**config.mk**
```make
export PLATFORM = asap7
export DESIGN_NAME = cordic_result_drain_flat
export DESIGN_NICKNAME = d
export VERILOG_FILES = /design/src/rtl/cordic_pkg.sv /design/src/rtl/cordic_result_drain_if.sv /design/src/rtl/sync_fifo.sv /design/src/rtl/cordic_result_drain.sv /design/src/flat_wrapper.sv
export SDC_FILE = /design/constraint.sdc
export NUM_CORES = 1
export LEC_CHECK = 0
export ABC_AREA = 1
export BUFFER_PORTS_ARGS = -buffer_cell BUFx2_ASAP7_75t_R
export CORE_UTILIZATION = 51
export CORNER = BC
export DETAILED_ROUTE_END_ITERATION = 8
export PLACE_DENSITY = 0.72
export REMOVE_ABC_BUFFERS = 1
export SKIP_LAST_GASP = 1
export SYNTH_ARGS = -nofsm -noshare
export SYNTH_HDL_FRONTEND = slang
export SYNTH_HIERARCHICAL = 1
export SYNTH_MINIMUM_KEEP_SIZE = 0
export SYNTH_SLANG_ARGS = --single-unit
export TNS_END_PERCENT = 1
```
**constraint.sdc**
```tcl
# times in ps, capacitances in fF
create_clock -name clk -period 380 [get_ports clk]
set_clock_uncertainty 15 [all_clocks]
set_input_delay 57 -clock clk [delete_from_list [all_inputs] [get_ports clk]]
set_output_delay 57 -clock clk [all_outputs]
set_load 2 [all_outputs]
```
**src/rtl/cordic_pkg.sv**
```systemverilog
// Shared definitions for consumers of the cordic result path: word format,
// serializer states and the sign-magnitude to two's complement helper.
package cordic_pkg;

    // Q7.8 sign-magnitude result word produced by the cordic core.
    localparam int DATA_W = 16;
    localparam int FRAC_W = 8;

    // Byte serializer states: IDLE, then one state per emitted byte.
    typedef enum logic [2:0] {
        IDLE,
        B0,
        B1,
        B2,
        B3
    } ser_state_e;

    // Sign-magnitude to two's complement. Negative zero folds to 0x0000 and
    // the most negative magnitude 0xFFFF becomes 0x8001.
    function automatic logic [DATA_W-1:0] sm2tc(input logic [DATA_W-1:0] sm);
        logic [DATA_W-1:0] mag;
        mag = {1'b0, sm[DATA_W-2:0]};
        if (sm[DATA_W-1]) begin
            return DATA_W'(0) - mag;
        end
        return sm;
    endfunction

endpackage

```
**src/rtl/cordic_result_drain_if.sv**
```systemverilog
// Handshake bundle between the cordic result producer/byte consumer side and
// the result drain. The slave modport is the drain itself.
interface cordic_result_drain_if #(
    parameter int DATA_W = 16,
    parameter int DEPTH  = 8
);
    localparam int CNT_W = $clog2(DEPTH + 1);

    logic              in_valid;
    logic [DATA_W-1:0] res1;
    logic [DATA_W-1:0] res2;
    logic              in_ready;
    logic [7:0]        out_byte;
    logic              out_valid;
    logic              out_ready;
    logic [CNT_W-1:0]  count;
    logic              overflow;
    logic              clr_ovf;

    modport master (
        output in_valid, res1, res2, out_ready, clr_ovf,
        input  in_ready, out_byte, out_valid, count, overflow
    );

    modport slave (
        input  in_valid, res1, res2, out_ready, clr_ovf,
        output in_ready, out_byte, out_valid, count, overflow
    );

endinterface

```
**src/rtl/sync_fifo.sv**
```systemverilog
// Single-clock FIFO with extra-bit pointers so full and empty are distinct.
// Push is ignored when full, pop is ignored when empty.
module sync_fifo #(
    parameter int WIDTH = 32,
    parameter int DEPTH = 8
) (
    input  logic                         clk,
    input  logic                         reset,
    input  logic                         push_i,
    input  logic [WIDTH-1:0]             wdata_i,
    input  logic                         pop_i,
    output logic [WIDTH-1:0]             rdata_o,
    output logic                         full_o,
    output logic                         empty_o,
    output logic [$clog2(DEPTH+1)-1:0]   count_o
);

    localparam int AW = $clog2(DEPTH);
    localparam int CW = $clog2(DEPTH + 1);
    localparam logic [AW:0] PTR_ONE = 1;

    logic [AW:0]      wr_ptr_q, wr_ptr_d;
    logic [AW:0]      rd_ptr_q, rd_ptr_d;
    logic [WIDTH-1:0] mem_q [DEPTH];
    logic             do_push;
    logic             do_pop;

    assign full_o  = (wr_ptr_q[AW] != rd_ptr_q[AW]) &&
                     (wr_ptr_q[AW-1:0] == rd_ptr_q[AW-1:0]);
    assign empty_o = (wr_ptr_q == rd_ptr_q);
    assign count_o = CW'(wr_ptr_q - rd_ptr_q);
    assign rdata_o = mem_q[rd_ptr_q[AW-1:0]];

    assign do_push = push_i && !full_o;
    assign do_pop  = pop_i && !empty_o;

    // Pointer advance; the extra MSB toggles on each wrap.
    always_comb begin
        // NOTE: defaults first so every path assigns the outputs and no latch is inferred.
        wr_ptr_d = wr_ptr_q;
        rd_ptr_d = rd_ptr_q;
        if (do_push) wr_ptr_d = wr_ptr_q + PTR_ONE;
        if (do_pop)  rd_ptr_d = rd_ptr_q + PTR_ONE;
    end

    // Pointer registers, cleared by reset so the FIFO comes up empty.
    always_ff @(posedge clk or negedge reset) begin
        if (!reset) begin
            // NOTE: non-blocking assignments for all clocked state so every register samples pre-edge values.
            wr_ptr_q <= '0;
            rd_ptr_q <= '0;
        end else begin
            wr_ptr_q <= wr_ptr_d;
            rd_ptr_q <= rd_ptr_d;
        end
    end

    // Storage write.
    // NOTE: the array is not reset; pointers alone define which entries are valid.
    always_ff @(posedge clk) begin
        if (do_push) mem_q[wr_ptr_q[AW-1:0]] <= wdata_i;
    end

endmodule

```
**src/rtl/cordic_result_drain.sv**
```systemverilog
// Buffers cordic result pairs and streams them out MSB-first as bytes:
// res1[15:8], res1[7:0], res2[15:8], res2[7:0]. Optional conversion from
// sign-magnitude to two's complement is applied as a pair leaves the FIFO.
module cordic_result_drain #(
    parameter int DATA_W  = cordic_pkg::DATA_W,
    parameter int DEPTH   = 8,
    parameter bit TC_CONV = 1'b0
) (
    input  logic                  clk,
    input  logic                  reset,
    cordic_result_drain_if.slave  bus
);

    import cordic_pkg::*;

    localparam int CNT_W  = $clog2(DEPTH + 1);
    localparam int PAIR_W = 2 * DATA_W;
    localparam int HOLD_W = PAIR_W - 8;

    logic              fifo_full;
    logic              fifo_empty;
    logic              fifo_pop;
    logic [PAIR_W-1:0] fifo_rdata;
    logic [PAIR_W-1:0] pop_pair;
    logic [CNT_W-1:0]  fifo_count;
    logic              accept;

    ser_state_e        state_q;
    // The leading byte is loaded straight into out_byte_q, so only the three
    // trailing bytes of the pair need holding.
    logic [HOLD_W-1:0] hold_q;
    logic [7:0]        out_byte_q;
    logic              out_valid_q;
    logic              ovf_q, ovf_d;

    sync_fifo #(
        .WIDTH (PAIR_W),
        .DEPTH (DEPTH)
    ) u_fifo (
        .clk     (clk),
        .reset   (reset),
        .push_i  (bus.in_valid),
        .wdata_i ({bus.res1, bus.res2}),
        .pop_i   (fifo_pop),
        .rdata_o (fifo_rdata),
        .full_o  (fifo_full),
        .empty_o (fifo_empty),
        .count_o (fifo_count)
    );

    // A byte leaves when the consumer takes the registered out_valid.
    assign accept = out_valid_q && bus.out_ready;

    // Pop from IDLE, or back-to-back as the last byte of a pair is accepted.
    assign fifo_pop = !fifo_empty &&
                      ((state_q == IDLE) || ((state_q == B3) && accept));

    // Optional format conversion on the pair being popped.
    always_comb begin
        pop_pair = fifo_rdata;
        if (TC_CONV) begin
            pop_pair = {sm2tc(fifo_rdata[PAIR_W-1:DATA_W]),
                        sm2tc(fifo_rdata[DATA_W-1:0])};
        end
    end

    // Serializer FSM with registered out_byte/out_valid.
    always_ff @(posedge clk or negedge reset) begin
        if (!reset) begin
            state_q     <= IDLE;
            hold_q      <= '0;
            out_byte_q  <= '0;
            out_valid_q <= 1'b0;
        end else if (fifo_pop) begin
            state_q     <= B0;
            hold_q      <= pop_pair[HOLD_W-1:0];
            out_byte_q  <= pop_pair[PAIR_W-1 -: 8];
            out_valid_q <= 1'b1;
        end else if (accept) begin
            case (state_q)
                B0: begin
                    state_q    <= B1;
                    out_byte_q <= hold_q[DATA_W +: 8];
                end
                B1: begin
                    state_q    <= B2;
                    out_byte_q <= hold_q[DATA_W-1 -: 8];
                end
                B2: begin
                    state_q    <= B3;
                    out_byte_q <= hold_q[7:0];
                end
                default: begin
                    state_q     <= IDLE;
                    out_valid_q <= 1'b0;
                end
            endcase
        end
    end

    // Sticky overflow: a dropped push sets it and beats a same-cycle clear.
    always_comb begin
        ovf_d = ovf_q;
        if (bus.clr_ovf)                 ovf_d = 1'b0;
        if (bus.in_valid && fifo_full)   ovf_d = 1'b1;
    end

    // Overflow flag register.
    always_ff @(posedge clk or negedge reset) begin
        if (!reset) ovf_q <= 1'b0;
        else        ovf_q <= ovf_d;
    end

    assign bus.in_ready  = !fifo_full;
    assign bus.count     = fifo_count;
    assign bus.out_byte  = out_byte_q;
    assign bus.out_valid = out_valid_q;
    assign bus.overflow  = ovf_q;

endmodule

```
**src/flat_wrapper.sv**
```systemverilog
// flat-port wrapper written by rule: the top's interface ports become plain ports
module cordic_result_drain_flat import cordic_pkg::*;
#(
    parameter int DATA_W  = cordic_pkg::DATA_W,
    parameter int DEPTH   = 8,
    parameter bit TC_CONV = 1'b0
)
  (clk, reset, bus_in_valid, bus_res1, bus_res2, bus_out_ready, bus_clr_ovf, bus_in_ready, bus_out_byte, bus_out_valid, bus_count, bus_overflow);
  cordic_result_drain_if #(.DATA_W(DATA_W), .DEPTH(DEPTH)) bus_i ();
  input  logic clk;
  input  logic reset;
  input wire logic [$bits(bus_i.in_valid)-1:0] bus_in_valid;
  input wire logic [$bits(bus_i.res1)-1:0] bus_res1;
  input wire logic [$bits(bus_i.res2)-1:0] bus_res2;
  input wire logic [$bits(bus_i.out_ready)-1:0] bus_out_ready;
  input wire logic [$bits(bus_i.clr_ovf)-1:0] bus_clr_ovf;
  output wire logic [$bits(bus_i.in_ready)-1:0] bus_in_ready;
  output wire logic [$bits(bus_i.out_byte)-1:0] bus_out_byte;
  output wire logic [$bits(bus_i.out_valid)-1:0] bus_out_valid;
  output wire logic [$bits(bus_i.count)-1:0] bus_count;
  output wire logic [$bits(bus_i.overflow)-1:0] bus_overflow;
  assign bus_i.in_valid = bus_in_valid;
  assign bus_i.res1 = bus_res1;
  assign bus_i.res2 = bus_res2;
  assign bus_i.out_ready = bus_out_ready;
  assign bus_i.clr_ovf = bus_clr_ovf;
  assign bus_in_ready = bus_i.in_ready;
  assign bus_out_byte = bus_i.out_byte;
  assign bus_out_valid = bus_i.out_valid;
  assign bus_count = bus_i.count;
  assign bus_overflow = bus_i.overflow;
  cordic_result_drain #(.DATA_W(DATA_W), .DEPTH(DEPTH), .TC_CONV(TC_CONV)) u_core (.clk(clk), .reset(reset), .bus(bus_i));
endmodule
```
==> results of run 1 <==
## power breakdown
group	leakage [nW]	total (mW)	switching [mW]	internal, mW
clock network	7.34	0.984	0.460	0.524
registers	45.5	2.51	0.275	2.23
logic	95.4	4.15	2.65	1.50
total	148	7.64	3.39	4.25
## final timing paths
check                                                start                    endpoint  slack (ps)  cells past startpoint
worst max-delay path             u_core/u_fifo/rd_ptr_q[1]                bus_count[3]          54                      6
worst min-delay path                                 reset         u_core/bus.overflow          -1                      1
worst max register to register   u_core/u_fifo/wr_ptr_q[1]      u_core/bus.out_byte[7]          60                     11
worst min register to register  u_core/u_fifo/mem_q[6][24]  u_core/u_fifo/mem_q[6][24]          27                      3
max in group asynchronous                            reset      u_core/bus.out_byte[2]         304                      1
min in group clk                              bus_in_valid         u_core/bus.overflow           3                      3
## cell usage after synthesis
master                   count
AND2x2_ASAP7_75t_R           2
AO22x1_ASAP7_75t_R          19
NOR3x1_ASAP7_75t_R           1
INVx6_ASAP7_75t_R            1
BUFx3_ASAP7_75t_R            8
DFFASRHQNx1_ASAP7_75t_R     45
NOR2x1_ASAP7_75t_R          59
MAJx2_ASAP7_75t_R            1
NAND2x2_ASAP7_75t_R          3
DFFHQNx1_ASAP7_75t_R       256
AO221x1_ASAP7_75t_R         25
AOI21x1_ASAP7_75t_R         12
OA21x2_ASAP7_75t_R          38
FAx1_ASAP7_75t_R             1
NAND2x1_ASAP7_75t_R        287
NAND3x1_ASAP7_75t_R        260
NOR2x2_ASAP7_75t_R           2
AO21x1_ASAP7_75t_R         129
AOI221x1_ASAP7_75t_R        21
INVx1_ASAP7_75t_R          326
TIEHIx1_ASAP7_75t_R          2
BUFx4f_ASAP7_75t_R          39
BUFx2_ASAP7_75t_R          143
XNOR2x2_ASAP7_75t_R          2
BUFx6f_ASAP7_75t_R           9
OAI21x1_ASAP7_75t_R        295
INVx8_ASAP7_75t_R            1
AOI22x1_ASAP7_75t_R         24
XOR2x2_ASAP7_75t_R          11
AND3x1_ASAP7_75t_R           9
## through the flow
step | instances | worst slack, ps | cell area [um2] | utilization (%) | TNS [ps]
after CTS | 2197 | 51.1 | 273 | 53.0 | 0
final | 2197 | 53.5 | 273 | 53.0 | 0
after global placement | 2161 | 74.9 | 265 | 51.4 | 0
after detailed placement | 2161 | 72.1 | 265 | 51.4 | 0
after global routing | 2197 | 45.7 | 273 | 53.0 | 0
after floorplan | 1875 | -1053 | 249 | - | -228896
## worst max-delay path, cell delays in order, from the launching register on
cell	delay [ps]
DFFASRHQNx1_ASAP7_75t_R	65
BUFx3_ASAP7_75t_R	31
INVx1_ASAP7_75t_R	15
MAJx2_ASAP7_75t_R	22
OA21x2_ASAP7_75t_R	17
XOR2x2_ASAP7_75t_R	23
BUFx2_ASAP7_75t_R	15
## final cells by class
| cell class | count | area, um2 |
|---|---|---|
| repair buffers | 122 | 10.8 |
| well taps | 168 | 4.90 |
| clock inverters | 5 | 0.714 |
| clock buffers | 27 | 7.01 |
| inverters | 328 | 14.6 |
| fillers | 2600 | 243 |
| flip-flops and latches | 301 | 91.7 |
| multi-input cells | 1201 | 141 |
| tie cells | 45 | 1.97 |
## kinds of logic after synthesis
group / share of synthesized area, %
buffers and inverters: 11.9
other: 0.0331
AND/OR/NAND/NOR: 27.9
XOR/XNOR: 0.788
adder cells (fa/ha/maj): 0.127
flip-flops: 34.7
AO/OA/AOI/OAI: 24.5
## state kept, by name, summed over array words and instances, names as in the netlist
signal                  flops
u_core/bus.out_byte         8
u_core/bus.out_valid        1
u_core/bus.overflow         1
u_core/hold_q              24
u_core/state_q              3
u_core/u_fifo/mem_q       256
u_core/u_fifo/rd_ptr_q      4
u_core/u_fifo/wr_ptr_q      4
## routing by layer
layer / up-vias / global-route usage, %
M6: 0 / 0
M3: 1027 / 23.1
M5: 0 / 1.27
M4: 77 / 1.92
M1: 6468 / -
M7: - / 0
M2: 9893 / 28.7
## layout by cell type, fill, tap and decap left out, types with 2 or more instances in the layout
master / instances
NAND2x2_ASAP7_75t_R: 3
TIEHIx1_ASAP7_75t_R: 45
XNOR2x2_ASAP7_75t_R: 2
BUFx3_ASAP7_75t_R: 51
NAND3x1_ASAP7_75t_R: 260
NAND2x1_ASAP7_75t_R: 287
OA21x2_ASAP7_75t_R: 38
BUFx12_ASAP7_75t_R: 2
BUFx4f_ASAP7_75t_R: 2
XOR2x2_ASAP7_75t_R: 11
BUFx8_ASAP7_75t_R: 3
INVx3_ASAP7_75t_R: 3
AOI22x1_ASAP7_75t_R: 24
DFFHQNx1_ASAP7_75t_R: 256
AND3x1_ASAP7_75t_R: 3
BUFx16f_ASAP7_75t_R: 16
DFFASRHQNx1_ASAP7_75t_R: 45
AOI221x1_ASAP7_75t_R: 21
NOR2x2_ASAP7_75t_R: 4
AOI21x1_ASAP7_75t_R: 12
NOR2x1_ASAP7_75t_R: 57
OAI21x1_ASAP7_75t_R: 295
AND3x2_ASAP7_75t_R: 6
INVx2_ASAP7_75t_R: 7
BUFx6f_ASAP7_75t_R: 16
BUFx2_ASAP7_75t_R: 58
AO22x1_ASAP7_75t_R: 19
AND2x2_ASAP7_75t_R: 2
AO21x1_ASAP7_75t_R: 129
AO221x1_ASAP7_75t_R: 25
INVx1_ASAP7_75t_R: 319
## repair_timing
item | in CTS | in global routing
hold endpoints to repair | 2 | 0
hold buffers | 4 | 0
setup buffers | 0 | 0
==> flow_results.org, run 1 <==
** Setup path
- Data arrival time of the critical path :: around 250 ps
- Max FO, Critical Path :: 11
- Worst Path Class, Setup :: reg2out
- STA puts the critical path data required time at about 300 ps.
- The worst setup path is captured at a primary output.
- STA classifies the critical path startpoint as a register.

** Detailed routing
- Number of DRC markers in iteration 0 :: a little under 300
- M3 WL post-DR :: roughly 2.8 mm
- Via-to-Cell Ratio :: between 7 and 8
- Wire length the detailed router placed on M2 :: between 2 and 2.5 mm
- Summed over all layers, the routed wires come to roughly 5.8 mm.
- DRC violations left :: 0
- Via total after detailed routing :: around 17000
- M4 routed WL :: 611 um
- The highest layer touched by signal routing is M5.
- The count of nets left with antenna violations once routing finished came out at 0.
- Drt first pass iters :: 4
- Dividing the detail-routed wire length by the instance count gives between 2 and 3 um.

** STA
- Hold slack :: -1.44 ps
- After layout, the minimum clock period comes to 326 ps.
- For the pin with the worst max-slew slack, the measured transition is 197 ps.
- Setup violations remaining at the end of the flow were counted as 0.
- The number of slew-limit violations in the final report was 0.
- RSZ-0062 raised after global routing :: false
- The count of final hold-check violations is 1.
- In the finished design, the share of the clock period the worst path needs comes to ~86%.
- In this run the tightest slew margin relative to its limit is between 30% and 40%.
- For this run, the top clock speed supported by timing is 3060 MHz.

** Floorplan
- The die covers around 600 um2.
- The core region is 516 um2.
- The die is about 25 um tall.
- Starting utilization of the core area :: 51.3%
- Chip Width :: between 20 and 25 um
- I/O pins :: 52
- The floorplan has 84 rows.

** Synthesis
- Post-synth cell types :: 30
- Number of instances in the synthesized netlist :: about 2000
- Synth Cell Area :: roughly 260 um2
- For this run, the number of Yosys warnings is 34.
- Counting flops and latches in the post-synthesis netlist gives 301.
- In this run the biggest area consumer among cell types represents 28.2% of the synthesized area.
- Fraction of the yosys area taken by sequential cells :: a little over a third
- Average size of a mapped cell :: between 0.1 and 0.15 um2
- Area leader, netlist :: DFFHQNx1_ASAP7_75t_R
- Synth top area cells :: DFFHQNx1_ASAP7_75t_R (28%), NAND3x1_ASAP7_75t_R (16%), OAI21x1_ASAP7_75t_R (13%)

** Power and ir drop
- The completed layout was analyzed and its total power is 7.64 mW.
- IR analysis of the VDD net gives a maximum drop of slightly above 0.009 V.
- Power spread over the standard cell area amounts to ~28000 nW/um2.
- Leakage dissipation :: 148 nW

** Placed design
- The count of buffers added on input and output ports is between 50 and 60.
- Detailed placement finished with a half-perimeter wire length of ~3.6 mm.
- Placer Congestion :: around 0.57

** CTS
- CTS built an H-tree with a depth of 1.
- Counting the buffers created by CTS gives 18.
- Clock tree synthesis found a total of 301 sinks.
- The clock reaches the later pin of the worst-skew pair after 69 ps.
- The cell sitting at the root of the clock tree is a BUFx8_ASAP7_75t_R.
- Longest Clk Path Bufs :: 3
- After clock tree synthesis, the clock-pin slew on the worst setup and hold paths is between 10 and 15 ps.
- TritonCTS built the clock tree.
- PostCTS Resize Cnt :: 0

** Global route
- The first global-routing pass estimated between 8 and 9 mm of wire.
- After global routing the overflow that remains totals 0.
- The number of global-route vias before repair was between 15000 and 20000.
- Overall Global Routing Usage :: about 11%
- Largest net degree at the start of global routing :: 54

** Cells and area
- The area growth from synthesis to layout is 3.26%.
- Count of antenna diodes in the layout :: 0
- Number of nets in the finished design :: 2055
- Cells with a size suffix above 1 make up a little under an eighth of the layout.

** Status
- Failing checks :: negative hold slack
- Outcome :: finished, violations left

** Worst hold path
- Min-delay worst type :: in2async

** Run
- Count of max-cap constraint violations :: 0
(Power assumes the default switching activity.)
==> run 2, diff against run 1 <==
- CELL_PAD_IN_SITES_DETAIL_PLACEMENT: unset -> 1
- CELL_PAD_IN_SITES_GLOBAL_PLACEMENT: unset -> 1
- PLACE_DENSITY: 0.72 -> 0.86
- TNS_END_PERCENT: 1 -> 20
==> run 2 against run 1 <==
  * The run now ends clean
  * Routed wire length up 6.1%
  * Die area is the same
  * Power barely moved
  * Maximum frequency fell by 3.5%
  * Global-route usage up 0.69 points
  * Sequential cell count stayed put
  * Largest cell class unchanged
  * Highest routed layer unchanged
==> flow_results.org, run 2 (synthesis results as in run 1) <==
** Placed design
- The port buffer count was 51 (unchanged).
- The area after detailed placement came to 264 um2 (-0.34%).
- Pre-CTS setup slack :: 68.3 ps (-3.77 ps)
- HPWL reported at the end of detailed placement :: 3.68 mm (+3.6%)
- Placer Congestion :: 0.560 (-2.0%)

** STA
- The time the final worst path needs with I/O delays and setup was 338 ps (+11.7 ps).
- Hold Fails Final Rpt :: 0 (-1)
- The minimum setup slack in the final design is 41.8 ps (-11.7 ps).
- The worst relative slew slack was 36.4% (-2.1 points).
- Highest clock rate :: 2960 MHz (-3.5%)
- The measured slew at the worst slew-check pin is 204 ps (+6.57 ps).
- The final setup violation count was 0 (unchanged).
- The number of slew-limit violations in the final report is 0 (unchanged).
- The worst hold slack is 0.109 ps (+1.55 ps).
- The share of the cycle needed by the critical path after routing is 89.0% (+3.1 points).
- Setup repair after global routing left no endpoint under its margin.
- Final-layout setup total negative slack :: 0 ps (unchanged)

** CTS
- The maximum count of clock buffers along a single path came to 3 (unchanged).
- Number of setup buffers added after CTS :: 0 (unchanged)
- Clock sink count :: 301 (unchanged)
- The clock buffer count from CTS is 18 (unchanged).
- The clock transition at the registers of the reported paths was 16 ps (about the same).
- CTS tree :: built
- CTS placed an instance of BUFx8_ASAP7_75t_R at the clock tree root.
- Clock insertion delay at the later pin of the skew report :: 67 ps (about the same)
- H-tree levels :: 1 (unchanged)

** Global route
- The maximum number of pins on one net before global-route repair came to 68 (+26%).
- Overall Global Routing Usage :: 12.0% (+0.69 points)
- Global-route wire length before repair :: 9.33 mm (+5.8%)
- The overall overflow remaining after global route is 0 (unchanged).
- Number of global-route vias before repair :: 16400 (+5.5%)

** Power and ir drop
- The reported leakage power came to 147 nW (-0.65%).
- The maximum VDD drop is 0.0112 V (+20%).
- The power density normalized to cell area was 28100 nW/um2 (+0.51%).

** Cells and area
- Max reg flops :: 256 (unchanged)
- The summed area of non-filler cells in the final layout was 272 um2 (-0.43%).
- Fraction of final layout cells with drive strength greater than 1 :: 10.6% (-0.75 points)
- Count of filler cells inserted in the layout :: 3372 (+30%)
- Number of nets in the finished design :: 2039 (-0.78%)
- Signed area change from the synthesized netlist to the final layout :: 2.82%
- Count of antenna diodes in the layout :: 0 (unchanged)
- The top cell types in the final layout, fill and taps aside, are INVx1_ASAP7_75t_R (319), OAI21x1_ASAP7_75t_R (295), NAND2x1_ASAP7_75t_R (287).
- The library cell used most frequently in the layout, excluding fill and tap cells, is INVx1_ASAP7_75t_R.

** Floorplan
- Placement Rows :: 84 (unchanged)
- Die span in y :: 24.8 um (unchanged)
- The initial cell density of the core was 51.3% (unchanged).
- The core footprint was 516 um2 (unchanged).
- The area of the die was 614 um2 (unchanged).
- Chip Width :: 24.8 um (unchanged)
- I/O pins :: 52 (unchanged)

** Setup path
- Slowest cell delay on critical path :: 53 ps (-12 ps)
- The combined buffer and inverter count along the critical path came to 2 (-1).
- The endpoint required time on the critical path was 308 ps (about the same).
- Worst flop-to-flop path startpoint :: u_core/u_fifo/wr_ptr_q[0]
- Data arrival time of the critical path :: 266 ps (+12 ps)
- The flop-to-flop setup slack is 50 ps (-10 ps).
- Timing endpoint of the critical path :: bus_count[3]
- The endpoint identified for the worst register-to-register timing path is u_core/state_q[1].
- The worst setup path is captured at a primary output.
- Crit-path slowest cell :: DFFASRHQNx1_ASAP7_75t_R
- The critical path goes through BUFx6f > NOR2x1 > MAJx2 > OA21x2 > XOR2x2 > BUFx2.
- The worst reg2reg path depth was 11 (unchanged).
- Broken down by cell family, the worst path's largest delay share belongs to flip-flops.
- Worst Path Class, Setup :: reg2out
- The depth of the critical timing path with buffers and inverters included came to 6 (unchanged).
- STA classifies the critical path startpoint as a register.
- The worst-path maximum fanout came to 67 (+56).
- The critical path starts at u_core/u_fifo/rd_ptr_q[0].

** Detailed routing
- Drt first pass iters :: 4 (unchanged)
- The M3 wirelength from detailed routing came to 3.16 mm (+11%).
- Post-route ant nets :: 0 (unchanged)
- The wire length on M2 is 2.31 mm (+1.1%).
- The total wirelength of the detailed-routed design is 6.18 mm (+6.1%).
- The number of DRC markers after the initial detailed-route iteration came to 358 (+21%).
- The DRC violations left was 0 (unchanged).
- The via count is 17600 (+0.69%).
- The length of routed M4 wiring is 644 um (+5.4%).
- Wire length per cell after detailed routing :: 2.83 um (+6.9%)
- Via-to-Cell Ratio :: 8.07 (+1.5%)

** Worst hold path
- Min-delay worst type :: in2async

** Status
- The run finished with clean final reports.

** Run
- The max-capacitance violation count came to 0 (unchanged).
## run 2: worst min path at each step
stage	startpoint	endpoint	slack [ps]	cells after the start
2_1_floorplan	reset	u_core/bus.out_byte[0]	25	0
3_3_place_gp	u_core/u_fifo/mem_q[2][31]	u_core/u_fifo/mem_q[2][31]	27	3
5_1_grt	bus_in_valid	u_core/bus.overflow	0.9	3
3_5_place_dp	u_core/u_fifo/mem_q[2][28]	u_core/u_fifo/mem_q[2][28]	27	3
4_1_cts	bus_in_valid	u_core/bus.overflow	3	3
6_report	reset	u_core/bus.overflow	0.1	1
## run 2: per-stage QoR
| step | util [%] | power [mW] | cells |
|---|---|---|---|
| floorplan | - | 6.24 | 1875 |
| global placement | 51.2 | 6.62 | 2146 |
| detailed placement | 51.2 | 6.70 | 2146 |
| CTS | 52.7 | 7.64 | 2180 |
| global route | 52.7 | 7.88 | 2180 |
| finish | 52.7 | 7.65 | 2180 |
## run 2: area by class of cell
cell class	count	area [um2]	area share [%]
Inverter	328	14.6	5.38
Clock buffer	29	7.12	2.62
Clock inverter	2	0.423	0.156
Tie cell	45	1.97	0.724
Tap cell	168	4.90	1.80
Multi-Input combinational cell	1201	141	52.0
Sequential cell	301	91.7	33.7
Timing Repair Buffer	106	9.83	3.61
## run 2: timing repair
item                      4_1_cts  5_1_grt
hold buffers                    3        0
gates resized for setup         0        0
hold endpoints to repair        2        0
## run 2: layer usage
layer	vias up	global-route usage [%]	part of all wire, %
M1	6436	-	-
M2	10100	29.3	37
M3	1011	25.8	51
M4	66	1.95	10
M5	0	0.941	1.1
M6	0	0	0
M7	-	0	0
## run 2: power by group
part | switching, mW | internal, mW
Clock | 0.440 | 0.522
Sequential | 0.277 | 2.23
Combinational | 2.69 | 1.49
Total | 3.41 | 4.24
==> run 3, diff against run 2 <==
- BUFFER_PORTS_ARGS: -buffer_cell BUFx2_ASAP7_75t_R -> unset
- DONT_BUFFER_PORTS: unset -> 1
- PLACE_DENSITY: 0.86 -> 0.84
==> run 3 against run 2 <==
  * Critical path depth grew 5
  * Largest cell class unchanged
  * First-iteration DRC count shrank 13%
  * Power shrank 0.80%
  * Clock-buffer cell count shrank 3
==> flow_results.org, run 3 (synthesis results as in run 1) <==
** CTS
- H-tree levels :: 1 (unchanged)
- The maximum count of clock buffers along a single path is 3 (unchanged).
- The root buffer cell chosen for the clock tree is BUFx8_ASAP7_75t_R.
- The number of hold buffers added after CTS is 41 (+38).
- The number of sinks on the clock net is 301 (unchanged).
- The clock transition at the registers of the reported paths came to 14 ps (-2 ps).
- PostCTS Resize Cnt :: 0 (unchanged)
- Number of setup buffers added after CTS :: 0 (unchanged)
- Cts bufs inserted :: 18 (unchanged)
- Clock insertion delay at the later pin of the skew report :: 69 ps (+2 ps)
- CTS tree :: built

** Global route
- Overall Global Routing Usage :: 11.9% (-0.17 points)
- Aggregate global routing overflow :: 0 (unchanged)
- The maximum number of pins on one net before global-route repair is 66 (-2.9%).
- Global-route wire length before repair :: 9.24 mm (-0.98%)
- The number of global-route vias before repair was 16500 (+0.35%).

** Placed design
- Placed standard-cell area :: 261 um2 (-1.1%)
- The detailed placer's ending HPWL came to 3.81 mm (+3.6%).
- # port buffers :: 0 (-100%)
- Pre-CTS setup slack :: 68.1 ps (-0.244 ps)
- DP Cell Count :: 2108 (-1.8%)
- The weighted congestion at the end of routability-driven global placement came to 0.571 (+1.9%).

** Power and ir drop
- The reported leakage power is 147 nW (about the same).
- Max IR drop VDD :: 0.0105 V (-6.3%)
- The power density normalized to cell area is 28000 nW/um2 (-0.64%).
- Power Total :: 7.59 mW (-0.80%)

** Detailed routing
- M3 WL post-DR :: 3.11 mm (-1.4%)
- Via-to-Cell Ratio :: 8.24 (+2.1%)
- Via total after detailed routing :: 18000 (+2.2%)
- The length of routed M4 wiring is 628 um (-2.5%).
- The residual antenna-violating net count after detailed routing is 0 (unchanged).
- Number of DRC markers in iteration 0 :: 310 (-13%)
- Wire length per cell after detailed routing :: 2.80 um (-1.3%)
- Total wirelength of the detailed-routed design :: 6.10 mm (-1.2%)
- Wire length the detailed router placed on M2 :: 2.32 mm (+0.30%)
- The DRC violations left was 0 (unchanged).
- Drt first pass iters :: 4 (unchanged)

** Cells and area
- Fraction of final layout cells with drive strength greater than 1 :: 10.6% (about the same)
- Leaving out fill and tap cells, the most frequent cell in the layout is INVx1_ASAP7_75t_R.
- The total inserted antenna cells came to 0 (unchanged).
- Post-Layout Cell Count :: 2181 (+0.046%)
- Post-layout instance area :: 271 um2 (-0.16%)
- The filler cell count in the final layout is 3376 (+0.12%).
- In the layout the commonest cells are INVx1_ASAP7_75t_R (320), OAI21x1_ASAP7_75t_R (295), NAND2x1_ASAP7_75t_R (287).
- Relative to the synthesized area, the layout overhead comes to 2.66%.
- Max reg flops :: 256 (unchanged)
- Number of nets in the finished design :: 2039 (unchanged)

** STA
- Slew Limit Fails :: 0 (unchanged)
- The share of the cycle needed by the critical path after routing came to 91.8% (+2.9 points).
- RSZ-0062 raised after global routing :: false
- Final setup violating endpoints :: 0 (unchanged)
- Fin crit period :: 349 ps (+10.8 ps)
- The maximum operating frequency was 2870 MHz (-3.1%).
- Worst slew pin tran :: 201 ps (-3.00 ps)
- The minimum setup slack in the final design was 31.0 ps (-10.8 ps).
- Slew Limit Headroom :: 37.3% (+0.94 points)
- The count of final hold-check violations came to 0 (unchanged).
- The worst hold slack is 3.60 ps (+3.49 ps).

** Floorplan
- The number of top-level pins is 52 (unchanged).
- Die span in y :: 24.8 um (unchanged)
- Area enclosed by the die boundary :: 614 um2 (unchanged)
- The die width came to 24.8 um (unchanged).
- The row count came to 84 (unchanged).
- Starting utilization of the core area :: 51.3% (unchanged)
- Area of the core :: 516 um2 (unchanged)

** Worst hold path
- Min-delay worst type :: in2reg
- Cell depth of the worst hold path :: 4

** Setup path
- The worst-path maximum fanout came to 53 (-21%).
- The flop-to-flop setup slack is 31 ps (-19 ps).
- STA classifies the critical path endpoint as a register.
- Worst Path Required :: 419 ps (+111 ps)
- Depth of the worst register-to-register path :: 11 (unchanged)
- The worst setup path is launched from a register.
- The critical path in this run is classified as reg2reg.
- The arrival time reported for the critical path endpoint is 388 ps (+122 ps).

** Run
- The max-capacitance violation count was 0 (unchanged).

** Status
- The run finished with clean final reports.
-- run 3: final cells by class --
| class | instances | area (um2) | area share, % |
|---|---|---|---|
| Multi-Input combinational cell | 1201 | 141 | 52.1 |
| Clock buffer | 26 | 6.62 | 2.44 |
| Sequential cell | 301 | 91.7 | 33.8 |
| Tie cell | 45 | 1.97 | 0.725 |
| Tap cell | 168 | 4.90 | 1.80 |
| Inverter | 328 | 14.6 | 5.39 |
| Clock inverter | 6 | 0.642 | 0.236 |
| Timing Repair Buffer | 106 | 9.67 | 3.56 |
-- run 3: final timing paths --
path / to / start
worst max-delay path: u_core/state_q[1] / u_core/u_fifo/rd_ptr_q[0]
worst min-delay path: u_core/bus.out_valid / bus_out_ready
worst max register to register: u_core/state_q[1] / u_core/u_fifo/rd_ptr_q[0]
worst min register to register: u_core/u_fifo/mem_q[2][7] / u_core/u_fifo/mem_q[2][7]
max in group asynchronous: u_core/hold_q[2] / reset
min in group asynchronous: u_core/u_fifo/wr_ptr_q[0] / reset
-- run 3: where the power goes --
part	internal, mW	switching, mW	leakage, nW
Clock	0.491	0.454	6.82
Combinational	1.47	2.66	95.0
Sequential	2.23	0.283	45.5
Total	4.19	3.40	147
-- run 3: metal layers --
layer	global-route usage, %	part of all wire [%]
M2	28.6	38
M3	25.5	51
M4	2.05	10
M5	0.987	0.74
M6	0	0
M7	0	0
-- run 3: critical path: stages (launching register included) --
cell                     delay (ps)
DFFASRHQNx1_ASAP7_75t_R          65
XOR2x2_ASAP7_75t_R               40
NOR2x1_ASAP7_75t_R               13
NAND2x1_ASAP7_75t_R              17
NOR2x1_ASAP7_75t_R               19
INVx1_ASAP7_75t_R                13
NAND3x1_ASAP7_75t_R               9
NOR2x1_ASAP7_75t_R               14
BUFx6f_ASAP7_75t_R               22
NOR2x1_ASAP7_75t_R               35
NAND2x1_ASAP7_75t_R              14
OA21x2_ASAP7_75t_R               18
-- run 3: stage by stage --
stage | TNS, ps | utilization [%]
after CTS | 0 | 52.6
after global placement | 0 | 50.7
after global routing | 0 | 52.6
final | 0 | 52.6
after detailed placement | 0 | 50.7
after floorplan | -228896 | -
